File: src/rtl/alu_share_arbiter.sv
// alu_share_arbiter: shares one single-cycle ALU between two requesters.
// Round-robin grant on ties, operands captured at acceptance, a one-cycle
// execute slot on the ALU, and a registered response held until taken.
// Opcodes outside the ALU's legal set return err=1 with zero data.
module alu_share_arbiter #(
  parameter int WIDTH = 32,
  parameter int OPW   = 4
) (
  input  logic             clk,
  input  logic             rst,
  input  logic             req0_valid,
  output logic             req0_ready,
  input  logic [WIDTH-1:0] req0_a,
  input  logic [WIDTH-1:0] req0_b,
  input  logic [OPW-1:0]   req0_op,
  input  logic             req1_valid,
  output logic             req1_ready,
  input  logic [WIDTH-1:0] req1_a,
  input  logic [WIDTH-1:0] req1_b,
  input  logic [OPW-1:0]   req1_op,
  output logic             rsp0_valid,
  input  logic             rsp0_ready,
  output logic [WIDTH-1:0] rsp0_data,
  output logic             rsp0_err,
  output logic             rsp1_valid,
  input  logic             rsp1_ready,
  output logic [WIDTH-1:0] rsp1_data,
  output logic             rsp1_err,
  output logic [WIDTH-1:0] alu_a,
  output logic [WIDTH-1:0] alu_b,
  output logic [OPW-1:0]   alu_op,
  input  logic [WIDTH-1:0] alu_s
);

  typedef enum logic [1:0] {
    ST_IDLE = 2'd0,
    ST_EXEC = 2'd1,
    ST_RESP = 2'd2
  } state_t;

  // Legal ALU encodings: add, sub, and, or, xor, sll, srl, sra, slt, sltu.
  function automatic logic op_legal(input logic [OPW-1:0] op);
    logic ok;
    case (op)
      OPW'(4'b0000): ok = 1'b1;
      OPW'(4'b1000): ok = 1'b1;
      OPW'(4'b0111): ok = 1'b1;
      OPW'(4'b0110): ok = 1'b1;
      OPW'(4'b0100): ok = 1'b1;
      OPW'(4'b0001): ok = 1'b1;
      OPW'(4'b0101): ok = 1'b1;
      OPW'(4'b1101): ok = 1'b1;
      OPW'(4'b0010): ok = 1'b1;
      OPW'(4'b0011): ok = 1'b1;
      default:       ok = 1'b0;
    endcase
    return ok;
  endfunction

  state_t           state_q, state_d;
  logic             prio_q, prio_d;
  logic             gnt_q, gnt_d;
  // The operand/op registers feed the ALU directly; they are only non-zero
  // during EXEC, so the ALU inputs read zero in every other state.
  logic [WIDTH-1:0] a_q, a_d;
  logic [WIDTH-1:0] b_q, b_d;
  logic [OPW-1:0]   op_q, op_d;
  logic             rsp0_valid_q, rsp0_valid_d;
  logic             rsp1_valid_q, rsp1_valid_d;
  logic [WIDTH-1:0] rsp0_data_q, rsp0_data_d;
  logic [WIDTH-1:0] rsp1_data_q, rsp1_data_d;
  logic             rsp0_err_q, rsp0_err_d;
  logic             rsp1_err_q, rsp1_err_d;

  logic             any_req_s;
  logic             gnt_s;
  logic             legal_s;
  logic             rsp_take_s;

  // Grant selection: single valid requester wins, ties go to prio.
  always_comb begin
    any_req_s = req0_valid | req1_valid;
    if (req0_valid && req1_valid) begin
      gnt_s = prio_q;
    end else if (req1_valid) begin
      gnt_s = 1'b1;
    end else begin
      gnt_s = 1'b0;
    end
    legal_s    = op_legal(op_q);
    rsp_take_s = gnt_q ? rsp1_ready : rsp0_ready;
  end

  // Next-state and handshake logic for the IDLE -> EXEC -> RESP sequence.
  always_comb begin
    state_d      = state_q;
    prio_d       = prio_q;
    gnt_d        = gnt_q;
    a_d          = a_q;
    b_d          = b_q;
    op_d         = op_q;
    rsp0_valid_d = rsp0_valid_q;
    rsp1_valid_d = rsp1_valid_q;
    rsp0_data_d  = rsp0_data_q;
    rsp1_data_d  = rsp1_data_q;
    rsp0_err_d   = rsp0_err_q;
    rsp1_err_d   = rsp1_err_q;
    req0_ready   = 1'b0;
    req1_ready   = 1'b0;
    case (state_q)
      ST_IDLE: begin
        if (any_req_s) begin
          req0_ready = ~gnt_s;
          req1_ready = gnt_s;
          gnt_d      = gnt_s;
          a_d        = gnt_s ? req1_a  : req0_a;
          b_d        = gnt_s ? req1_b  : req0_b;
          op_d       = gnt_s ? req1_op : req0_op;
          state_d    = ST_EXEC;
        end else begin
          state_d    = ST_IDLE;
        end
      end
      ST_EXEC: begin
        // Result captured from the ALU this cycle; illegal ops return zero.
        if (gnt_q) begin
          rsp1_valid_d = 1'b1;
          rsp1_data_d  = legal_s ? alu_s : {WIDTH{1'b0}};
          rsp1_err_d   = ~legal_s;
        end else begin
          rsp0_valid_d = 1'b1;
          rsp0_data_d  = legal_s ? alu_s : {WIDTH{1'b0}};
          rsp0_err_d   = ~legal_s;
        end
        a_d     = {WIDTH{1'b0}};
        b_d     = {WIDTH{1'b0}};
        op_d    = {OPW{1'b0}};
        state_d = ST_RESP;
      end
      ST_RESP: begin
        if (rsp_take_s) begin
          rsp0_valid_d = 1'b0;
          rsp1_valid_d = 1'b0;
          rsp0_data_d  = {WIDTH{1'b0}};
          rsp1_data_d  = {WIDTH{1'b0}};
          rsp0_err_d   = 1'b0;
          rsp1_err_d   = 1'b0;
          prio_d       = ~gnt_q;
          state_d      = ST_IDLE;
        end else begin
          state_d      = ST_RESP;
        end
      end
      default: begin
        a_d          = {WIDTH{1'b0}};
        b_d          = {WIDTH{1'b0}};
        op_d         = {OPW{1'b0}};
        rsp0_valid_d = 1'b0;
        rsp1_valid_d = 1'b0;
        state_d      = ST_IDLE;
      end
    endcase
  end

  // State and datapath registers with synchronous reset; reset drops any
  // in-flight transaction.
  always_ff @(posedge clk) begin
    if (rst) begin
      state_q      <= ST_IDLE;
      prio_q       <= 1'b0;
      gnt_q        <= 1'b0;
      a_q          <= {WIDTH{1'b0}};
      b_q          <= {WIDTH{1'b0}};
      op_q         <= {OPW{1'b0}};
      rsp0_valid_q <= 1'b0;
      rsp1_valid_q <= 1'b0;
      rsp0_data_q  <= {WIDTH{1'b0}};
      rsp1_data_q  <= {WIDTH{1'b0}};
      rsp0_err_q   <= 1'b0;
      rsp1_err_q   <= 1'b0;
    end else begin
      state_q      <= state_d;
      prio_q       <= prio_d;
      gnt_q        <= gnt_d;
      a_q          <= a_d;
      b_q          <= b_d;
      op_q         <= op_d;
      rsp0_valid_q <= rsp0_valid_d;
      rsp1_valid_q <= rsp1_valid_d;
      rsp0_data_q  <= rsp0_data_d;
      rsp1_data_q  <= rsp1_data_d;
      rsp0_err_q   <= rsp0_err_d;
      rsp1_err_q   <= rsp1_err_d;
    end
  end

  assign alu_a      = a_q;
  assign alu_b      = b_q;
  assign alu_op     = op_q;
  assign rsp0_valid = rsp0_valid_q;
  assign rsp1_valid = rsp1_valid_q;
  assign rsp0_data  = rsp0_data_q;
  assign rsp1_data  = rsp1_data_q;
  assign rsp0_err   = rsp0_err_q;
  assign rsp1_err   = rsp1_err_q;

endmodule

File: config.mk
export PLATFORM = asap7
export DESIGN_NAME = alu_share_arbiter
export DESIGN_NICKNAME = d
export VERILOG_FILES = /design/src/rtl/alu_share_arbiter.sv
export SDC_FILE = /design/constraint.sdc
export NUM_CORES = 1
export LEC_CHECK = 0
export ABC_AREA = 1
export BUFFER_PORTS_ARGS = -buffer_cell BUFx4_ASAP7_75t_R
export CAP_MARGIN = 20
export CORE_MARGIN = 1
export CORE_UTILIZATION = 45
export CORNER = BC
export CTS_CLUSTER_DIAMETER = 8
export CTS_CLUSTER_SIZE = 16
export DETAILED_ROUTE_END_ITERATION = 12
export HOLD_SLACK_MARGIN = 10.0
export PLACE_DENSITY = 0.77
export SETUP_SLACK_MARGIN = 50.0
export SLEW_MARGIN = 20
export SYNTH_ARGS = -nofsm -noshare
export SYNTH_HDL_FRONTEND = slang
export SYNTH_SLANG_ARGS = --single-unit
File: constraint.sdc
# times in ps, capacitances in fF
create_clock -name clk -period 220 [get_ports clk]
set_input_delay 44 -clock clk [delete_from_list [all_inputs] [get_ports clk]]
set_output_delay 44 -clock clk [all_outputs]
set_load 2 [all_outputs]
# After elaboration in Yosys (flattened, before gate mapping)
# Memories as Yosys holds them, arrays and structs flattened. A register that Yosys moved wholly into a read port is not among the register bits.
# Cells that the tools add are included.
# totals
reg_bits,140
rom_bits,16
inputBits,174
output_inout_bits,138
wordCells,71
n_memories,1
# classes
eq_ne,6
mux,36
bitwise,6
reduce_logical,10
# mem_list
name,words,word_bits,rd,rd_ports_with_merged_regs,write_ports,line,text
(no name shown),16,1,1,1,0,44,case (op)
# op_table
cell,count
$mux W32,8
$pmux W32 S2,4
$mux W4,4
$mux W1,13
$reduce_and A3 Y1,4
$ne A2 B2 Y1 const B,4
$pmux W4 S2,1
$pmux W1 S3,2
$pmux W2 S3,1
$reduce_and A2 Y1,3
$not A1 Y1,5
$pmux W1 S2,2
$eq A2 B1 Y1 const B,1
$eq A2 B2 Y1 const B,1
$logic_not A2 Y1,1
$mux W2,1
$reduce_bool A2 Y1,1
$logic_and A1 B1 Y1,1
$or A1 B1 Y1,1

# Logic depth before layout (Yosys ltp)
# Gate-level depths: netlist (run 1).
# logic_depth
word_depth,7
depth_mapped,9
mapped_depth_nobuf,7

# Least setup slack after synthesis (run 1)
# No wires, ideal clock.
# synth_path
kind,register to output
from,register prio_q
to,output port req0_ready
t_arrival_ps,159.0
t_required_ps,176.0
slack_ps,17.0
path_stages_with_launch,6
path_buffers,2
path_cell_list,DFFHQNx1 -> NAND2x2 -> AND2x2 -> BUFx3 -> BUFx2 -> NOR2x1
# synth_via
elab_chain_len,4
# synth_rtl
item,line,text
from (decl),61,"logic prio_q, prio_d;"
from (signal assigned),183,prio_q <= prio_d;
$mux W1,83,if (req0_valid && req1_valid) begin
$not A1 Y1,113,req0_ready = ~gnt_s;
$mux W1,112,if (any_req_s) begin
$mux W1,110,case (state_q)
to (decl),12,"output logic req0_ready,"
# No other way between the ends.

# Worst setup path after layout (run 1)
# Same ends and word-level chain as after synthesis.

==> run_results.csv, run 1 <==
group,metric,value,unit
critical_path,required,176,ps
place,portBuffers,311,
critical_path,crit_arrival,175,ps
yosys,avgSynthCellArea,0.119,um2
yosys,ys.flop_type,"DFFHQNx1",
floorplanning,fp.dieArea,316,um2
detailed_routing,ant_nets,0,
cts,cts_root_buf,"BUFx4",
floorplanning,core,246,um2
sta,fin_skew,3.98,ps
place,placed_cell_area,146,um2
sta,rsz0062_at_grt,"true",
yosys,synth_most_common_cell,"INVx1",
critical_path,cpPeakStageDelay,49,ps
sta,setup-tns-final,0,ps
outcome,outcome,"completed",
critical_path,crit_buf_inv,1,
critical_path,worstSetupPathType,"reg -> out",
final_layout,final_nets,1773,
cts,cts_tree,"built",
yosys,syn_inst,943,
cts,clk_pin_slew,12,ps
sta,slew_violations,0,
sta,worst_slew_pin_slew,104,ps
critical_path,crit_fanout,6,
yosys,synth-compound-area-share,0.245,
sta,whs,11.8,ps
yosys,yosysTopAreaCell,"DFFHQNx1",
final_layout,final_cell_area,194,um2
yosys,synth_commonest_cells,"183 x INVx1, 168 x NOR2x1, 141 x DFFHQNx1",
yosys,synth_comb_area_leader,"simple AND/OR/NAND/NOR gates",
pwr,powerDensity,20000,mW/mm2
sta,setup_viol,0,
yosys,syn_nets,1117,
sta,slew_headroom,0.675,
place,globalplace.congestion,0.574,
cts,clk_latency,62,ps
cts,clock-sinks,141,
final_layout,antennaDiodeCount,0,
critical_path,start_kind,"register",
cts,ctsHtreeMaxLevel,4,
cts,clockBufferDepth,2,
critical_path,end_kind,"primary output",
yosys,synth_seq_area_share,0.367,
detailed_routing,routed_wirelength,3740,um
final_layout,syn2layout_area_growth,72.7,%
critical_path,slowest_stage,"DFFHQNx2",
floorplanning,std_cell_rows,58,
yosys,yosys-top-cells-area,"DFFHQNx1 37%, OAI21x1 14%, NOR2x1 13%",
sta,fin_crit,219,ps
detailed_routing,drc_errors,0,
pwr,peakVddDrop,10300,uV
global_routing,grt.total_usage,0.128,
global_routing,grt_first_pass_wirelength,5270,um
floorplanning,die_h,17.8,um
cts,cts_buffers,17,
floorplanning,initial_core_util,0.456,
yosys,ys_ff_latch,141,
global_routing,overflow,0,
sta,finalCritPeriodShare,0.994,
place,dp_hpwl,2100,um
pwr,p_leak,143,nW
detailed_routing,drtPass1Iterations,4,
yosys,ys_async_sr_fraction,0,
detailed_routing,vias,10998,
sta,fmax,4570,MHz
yosys,synthesis.area,112,um2
yosys,synthXorXnorAreaFrac,0.00143,
floorplanning,io_pins,312,
detailed_routing,wl_per_cell,2.16,um
critical_path,cp_top_family,"flip-flops",
yosys,synth_top_area_frac,0.367,
global_routing,grt_start_max_net_pins,42,
detailed_routing,drtIter0Drc,154,
yosys,ys_types,25,
final_layout,post-route-util,0.787,
detailed_routing,viasPerCell,6.36,
min_path,min_path_type,"in -> reg",
yosys,yosys.area_share.simple,0.257,
yosys,synthAdderAreaFrac,0,
floorplanning,die_w,17.8,um
global_routing,grt_pass1_vias,10279,
final_layout,num-fill-cells,920,
critical_path,crit_chain,"NAND2x2, AND2x4, NOR2x1, BUFx4f",
flow_run,maxCapViolations,0,
yosys,yosys_warnings,1,
sta,hold_viol_final,0,
final_layout,drive_gt1_frac,0.502,
==> tightest hold or removal path, stage by stage <==
cell and delay (ps):
BUFx2 10, BUFx4 17, NOR2x1 8, OAI22x1 6
==> area by class of cell <==
cell class	instances	area, um2	share of cell area
Clock inverter	5	0.525	0.00271
Inverter	187	8.88	0.0458
Tap cell	116	3.38	0.0175
Timing Repair Buffer	705	75.6	0.390
Clock buffer	27	6.44	0.0333
Multi-Input combinational cell	547	57.7	0.298
Sequential cell	141	41.2	0.212
==> final timing paths <==
kind / from / to / slack [ps] / depth (start not counted)
setup / recovery: prio_q / req0_ready / 1 / 4
hold / removal: req1_a[17] / alu_a[17] / 12 / 4
setup reg to reg: state_q[0] / alu_b[2] / 23 / 8
hold reg to reg: alu_op[0] / alu_op[0] / 48 / 2
==> cells in the final DEF (no fill, tap or decap), drive strengths merged <==
master,count
BUF,732
AO21,11
AND2,8
NAND2,73
OAI21,137
OA21,2
XOR2,1
AOI21,6
OAI22,64
NOR3,1
AND3,71
AOI211,2
INV,192
NOR2,169
NAND3,2
DFFHQN,141
==> through the flow <==
stage / setup slack, ps / total power, mW / instances
finish: 1.41 / 3.87 / 1728
floorplan: 42.6 / 1.83 / 943
global route: -4.35 / 3.95 / 1728
global placement: 21.8 / 2.16 / 1337
CTS: -4.07 / 3.74 / 1634
detailed placement: 19.5 / 2.16 / 1337
==> cell families after synthesis <==
kind of cell,after synthesis
buf+inv,255
simple gates,324
xor+xnor,1
flops,141
compound gates,222
==> repair_timing <==
item                                    CTS  global route
hold buffers                            138            26
setup buffers                           108            64
endpoints found under the setup margin  269           274
pin swaps                               135            90
cloned                                   19             4
endpoints found under the hold margin    66            23
resized for setup                       297            72
==> metal layers <==
| layer | routed length, um | global-route usage | vias up |
|---|---|---|---|
| M1 | - | - | 4257 |
| M2 | 1190 | 0.259 | 5647 |
| M3 | 1840 | 0.258 | 908 |
| M4 | 532 | 0.0700 | 186 |
| M5 | 170 | 0.0404 | 0 |
| M6 | 0 | 0 | 0 |
| M7 | 0 | 0 | - |
==> state kept, by name, summed over array words and instances, names as in the netlist, 2 cells and up <==
name and cells:
alu_b 32, state_q 2, alu_op 4, rsp1_data 32, rsp0_data 32, alu_a 32
==> where the power goes <==
part / internal [mW] / switching, mW
clock: 0.856 / 0.445
combinational: 0.764 / 0.636
sequential: 1.12 / 0.0497
(Power assumes the default switching activity.)
==> run 2, diff against run 1 <==
--- a/config.mk
+++ b/config.mk
@@ -9,13 +9,13 @@
 export BUFFER_PORTS_ARGS = -buffer_cell BUFx4_ASAP7_75t_R
 export CAP_MARGIN = 20
 export CORE_MARGIN = 1
-export CORE_UTILIZATION = 45
+export CORE_UTILIZATION = 52
 export CORNER = BC
 export CTS_CLUSTER_DIAMETER = 8
 export CTS_CLUSTER_SIZE = 16
 export DETAILED_ROUTE_END_ITERATION = 12
 export HOLD_SLACK_MARGIN = 10.0
-export PLACE_DENSITY = 0.77
+export PLACE_DENSITY = 0.86
 export SETUP_SLACK_MARGIN = 50.0
 export SLEW_MARGIN = 20
 export SYNTH_ARGS = -nofsm -noshare
==> run_results.csv, run 2 (synthesis gave the netlist of run 1 again) <==
group,metric,value,unit
sta,worst_slack,-0.138,ps
final_layout,post-route-util,0.856,
floorplanning,std_cell_rows,54,
sta,slew_violations,0,
cts,clk_latency,62,ps
cts,cts_buffers,17,
pwr,powerDensity,19600,mW/mm2
sta,fmax,4540,MHz
min_path,hp-start,"req0_b[29]",
cts,cts_tree,"built",
pwr,p_leak,126,nW
pwr,p_int,2.45,mW
sta,fin_skew,3.56,ps
critical_path,rr_startpoint,"state_q[0]",
global_routing,grt_first_pass_wirelength,5070,um
final_layout,multiInputGateArea,60.5,um2
floorplanning,die_h,16.7,um
place,globalplace.congestion,0.569,
floorplanning,die_w,16.7,um
final_layout,drive_gt1_frac,0.486,
final_layout,num-fill-cells,670,
detailed_routing,drtIter0Drc,173,
place,dp_slack,16.9,ps
min_path,min_path_type,"in -> reg",
sta,setup_viol,1,
final_layout,final_cell_mix,"250 x BUFx4, 171 x BUFx2, 160 x INVx1, 138 x DFFHQNx1, 137 x OAI21x1",
global_routing,grt_start_max_net_pins,33,
final_layout,final_nets,1696,
place,dp_hpwl,2080,um
final_layout,syn2layout_area_growth,62.8,%
pwr,p_clk_frac,0.314,
detailed_routing,drc_errors,0,
sta,hold_viol_final,0,
detailed_routing,drtPass1Iterations,4,
sta,setup-tns-final,-0.138,ps
detailed_routing,vias,11468,
place,portBuffers,311,
floorplanning,fp.dieArea,278,um2
place,dp.cells,1324,
outcome,outcome,"finished with violations",
pwr,p_sw_frac,0.317,
critical_path,crit_fanout,3,
sta,finalCritPeriodShare,1.00,
detailed_routing,ant_nets,0,
cts,clk_pin_slew,15,ps
cts,cts_root_buf,"BUFx4",
detailed_routing,viasPerCell,6.98,
final_layout,final_cell_count_no_fill,1642,
critical_path,end_kind,"primary output",
sta,fin_crit,220,ps
global_routing,grt.total_usage,0.141,
critical_path,crit_arrival,176,ps
pwr,p_sw,1.13,mW
pwr,comb_power_share,0.360,
sta,rsz0062_at_grt,"true",
pwr,peakVddDrop,7970,uV
critical_path,worstSetupPathType,"reg -> out",
sta,worst_slew_pin_slew,64.8,ps
detailed_routing,routed_wirelength,4320,um
outcome,violations,"setup timing",
global_routing,overflow,0,
pwr,p_seq_frac,0.326,
detailed_routing,wl_m3,2190,um
critical_path,required,176,ps
global_routing,grt_pass1_vias,9775,
detailed_routing,dr_wl_m4,655,um
final_layout,final-seq-area,41.2,um2
detailed_routing,wl_m2,1210,um
sta,slew_headroom,0.797,
cts,clock-sinks,141,
critical_path,crit_start,"state_q[1]",
cts,clockBufferDepth,2,
final_layout,final_common_cell,"BUFx4",
final_layout,antennaDiodeCount,0,
detailed_routing,wl_per_cell,2.63,um
floorplanning,initial_core_util,0.526,
cts,ctsHtreeMaxLevel,4,
flow_run,maxCapViolations,0,
critical_path,start_kind,"register",
floorplanning,io_pins,312,
floorplanning,core,213,um2
run 2: cell type report:
type	instances	share of cell area
clock buffer	23	0.0277
clock inverter	8	0.00535
inverter	187	0.0480
multi-input combinational	556	0.331
sequential	141	0.225
tap	108	0.0172
timing repair buffer	619	0.345
run 2: critical path, cell delays in order, from the launching register on:
cell and delay [ps]:
DFFHQNx2 47, NAND2x2 16, AO21x1 20, NOR2x1 13
BUFx4f 16
run 2: worst paths after layout:
| check | cells past startpoint | slack (ps) | end |
|---|---|---|---|
| setup / recovery | 4 | -0.1 | req0_ready |
| setup reg to reg | 9 | 10 | rsp1_data[27] |
| hold / removal | 4 | 11 | alu_b[29] |
| hold reg to reg | 3 | 49 | alu_a[21] |
run 2: through the flow:
stage	cell area [um2]	power [mW]	hold slack [ps]
2_1_floorplan	113	1.83	44.1
3_3_place_gp	145	2.15	45.3
3_5_place_dp	145	2.15	45.3
4_1_cts	165	3.33	10.0
5_1_grt	183	3.64	9.67
6_report	183	3.58	11.3
run 2: what timing repair did:
action / CTS / global route
setup buffers: 11 / 78
pin swaps: 4 / 76
hold endpoints to repair: 67 / 29
cloned: 6 / 21
hold buffers: 141 / 30
resized for setup: 41 / 208
endpoints found under the setup margin: 268 / 273
run 2: power by group through the flow:
stage | sequential, mW | combinational (mW) | clock, mW
after CTS | 1.16 | 1.06 | 1.11
after detailed placement | 1.19 | 0.961 | 0
after floorplan | 1.19 | 0.640 | 0
after global routing | 1.17 | 1.32 | 1.15
after global placement | 1.19 | 0.957 | 0
final | 1.17 | 1.29 | 1.12
run 2: metal layers:
layer	track usage	vias to the layer above	part of all wire
M1	-	4113	-
M2	0.285	5844	0.28
M3	0.281	1267	0.51
M4	0.0740	244	0.15
M5	0.0495	0	0.060
M6	0	0	0
M7	0	-	0
==> run 3, diff against run 2 <==
--- a/config.mk
+++ b/config.mk
@@ -6,6 +6,7 @@
 export NUM_CORES = 1
 export LEC_CHECK = 0
 export ABC_AREA = 1
+export ABC_CLOCK_PERIOD_IN_PS = 220
 export BUFFER_PORTS_ARGS = -buffer_cell BUFx4_ASAP7_75t_R
 export CAP_MARGIN = 20
 export CORE_MARGIN = 1
@@ -15,7 +16,7 @@
 export CTS_CLUSTER_SIZE = 16
 export DETAILED_ROUTE_END_ITERATION = 12
 export HOLD_SLACK_MARGIN = 10.0
-export PLACE_DENSITY = 0.86
+export PLACE_DENSITY = 0.83
 export SETUP_SLACK_MARGIN = 50.0
 export SLEW_MARGIN = 20
 export SYNTH_ARGS = -nofsm -noshare
==> run_results.csv, run 3 (synthesis gave the netlist of run 1 again) <==
group,metric,value,unit
detailed_routing,vias,11797,
floorplanning,fp.dieArea,278,um2
critical_path,slowest_stage,"DFFHQNx2",
sta,hold_viol_final,0,
cts,clock-sinks,141,
global_routing,grt_pass1_vias,10657,
critical_path,crit_chain,"NAND2x2, INVx1, AND3x4, BUFx6f",
pwr,powerDensity,20100,mW/mm2
detailed_routing,drtPass1Iterations,4,
cts,cts_root_buf,"BUFx4",
place,globalplace.congestion,0.584,
sta,rsz0062_at_grt,"true",
detailed_routing,drc_errors,0,
critical_path,crit_buf_inv,2,
critical_path,crit_fanout,3,
critical_path,worstSetupPathType,"reg -> out",
sta,fin_skew,7.95,ps
cts,ctsHtreeMaxLevel,4,
detailed_routing,dr_wl_m4,655,um
cts,cts_tree,"built",
final_layout,final_cell_mix,"175 x BUFx4, 152 x BUFx2, 145 x BUFx3, 143 x INVx1",
critical_path,cpPeakStageDelay,47,ps
outcome,outcome,"finished with violations",
final_layout,num-fill-cells,577,
flow_run,maxCapViolations,0,
place,portBuffers,311,
final_layout,final_nets,1744,
critical_path,required,176,ps
final_layout,post-route-util,0.892,
cts,clk_latency,65,ps
min_path,worst_hold_path.endpoint,"alu_a[4]",
sta,finalCritPeriodShare,1.01,
detailed_routing,viasPerCell,6.98,
detailed_routing,drtIter0Drc,145,
detailed_routing,routed_wirelength,4410,um
floorplanning,initial_core_util,0.526,
global_routing,overflow,0,
sta,slew_headroom,0.793,
global_routing,grt_start_max_net_pins,29,
pwr,p_leak,137,nW
sta,fmax,4480,MHz
cts,cts_buffers,17,
sta,slew_violations,0,
sta,setup_viol,2,
pwr,peakVddDrop,7020,uV
cts,clk_pin_slew,13,ps
critical_path,rr_startpoint,"state_q[0]",
sta,worst_slack,-3.25,ps
min_path,worstHoldPathCells,4,
final_layout,multiInputGateArea,59.5,um2
critical_path,r2r_end,"rsp0_data[30]",
detailed_routing,wl_m3,2220,um
floorplanning,std_cell_rows,54,
final_layout,drive_gt1_frac,0.509,
critical_path,start_kind,"register",
detailed_routing,wl_per_cell,2.61,um
global_routing,use_m2,0.309,
detailed_routing,ant_nets,0,
final_layout,final_common_cell,"BUFx4",
min_path,min_path_type,"in -> reg",
place,dp_hpwl,2080,um
critical_path,rrSetupSlack,10,ps
global_routing,grt.total_usage,0.159,
global_routing,grt_first_pass_wirelength,5640,um
final_layout,syn2layout_area_growth,69.6,%
sta,setup-tns-final,-4.63,ps
critical_path,end_kind,"primary output",
sta,fin_crit,223,ps
critical_path,reg2reg_depth,11,
critical_path,crit_arrival,179,ps
global_routing,use_m3,0.327,
floorplanning,die_h,16.7,um
critical_path,cp_top_family,"flip-flops",
global_routing,grt_busiest_layer,"M3",
detailed_routing,wl_m2,1250,um
sta,worst_slew_pin_slew,66.2,ps
cts,clockBufferDepth,2,
final_layout,antennaDiodeCount,0,
min_path,hp-start,"req1_a[4]",
global_routing,use_m4,0.0819,
floorplanning,io_pins,312,
floorplanning,die_w,16.7,um
outcome,violations,"setup timing",
floorplanning,core,213,um2
final_layout,final-seq-area,41.2,um2
[run 3: through the flow]
step / instance area, um2 / power [mW] / worst slack (ps) / cells / hold slack, ps
global route: 190 / 3.89 / -6.64 / 1690 / 6.89
detailed placement: 145 / 2.15 / 14.9 / 1327 / 46.6
CTS: 180 / 3.64 / 1.30 / 1616 / 10.0
finish: 190 / 3.83 / -3.25 / 1690 / 8.09
global placement: 145 / 2.15 / 17.2 / 1327 / 45.0
floorplan: 113 / 1.83 / 42.6 / 943 / 44.1
[run 3: layer usage]
| metal | up-vias | share of wire |
|---|---|---|
| M1 | 4203 | - |
| M2 | 6056 | 0.28 |
| M3 | 1236 | 0.50 |
| M4 | 292 | 0.15 |
| M5 | 6 | 0.063 |
| M6 | 4 | 0.00023 |
| M7 | - | 0.00091 |
[run 3: worst reg2reg max path, delay by kind of cell (launching register included)]
| family | cells | stage delay [ps] |
|---|---|---|
| AO/OA/AOI/OAI | 2 | 27 |
| buffers and inverters | 6 | 80 |
| flip-flops | 1 | 47 |
| AND/OR/NAND/NOR | 3 | 42 |
[run 3: worst max path at each step]
stage | slack [ps] | start | to | cells past startpoint
after global routing | -7 | state_q[0] | req1_ready | 4
after detailed placement | 15 | req0_valid | alu_b[30] | 7
after global placement | 17 | req0_valid | alu_a[16] | 7
final | -3 | state_q[0] | req1_ready | 4
after CTS | 1 | prio_q | req0_ready | 5
after floorplan | 43 | state_q[0] | rsp0_data[10] | 9
[run 3: repair_timing]
item / 4_1_cts / 5_1_grt
resized for setup: 270 / 104
setup buffers: 102 / 54
gates cloned: 20 / 5
endpoints found under the hold margin: 67 / 15
hold buffers: 136 / 15
endpoints found under the setup margin: 271 / 277
pin swaps: 62 / 65
[run 3: layout make-up]
class | count | area share
Clock buffer | 28 | 0.0334
Clock inverter | 3 | 0.00130
Inverter | 187 | 0.0471
Multi-Input combinational cell | 551 | 0.313
Sequential cell | 141 | 0.216
Tap cell | 108 | 0.0166
Timing Repair Buffer | 672 | 0.373
[run 3: report_power, final]
| part | switching [mW] | total, mW | internal, mW |
|---|---|---|---|
| clock | 0.424 | 1.25 | 0.829 |
| sequential | 0.0545 | 1.17 | 1.12 |
| combinational | 0.668 | 1.41 | 0.741 |
| total | 1.15 | 3.83 | 2.69 |
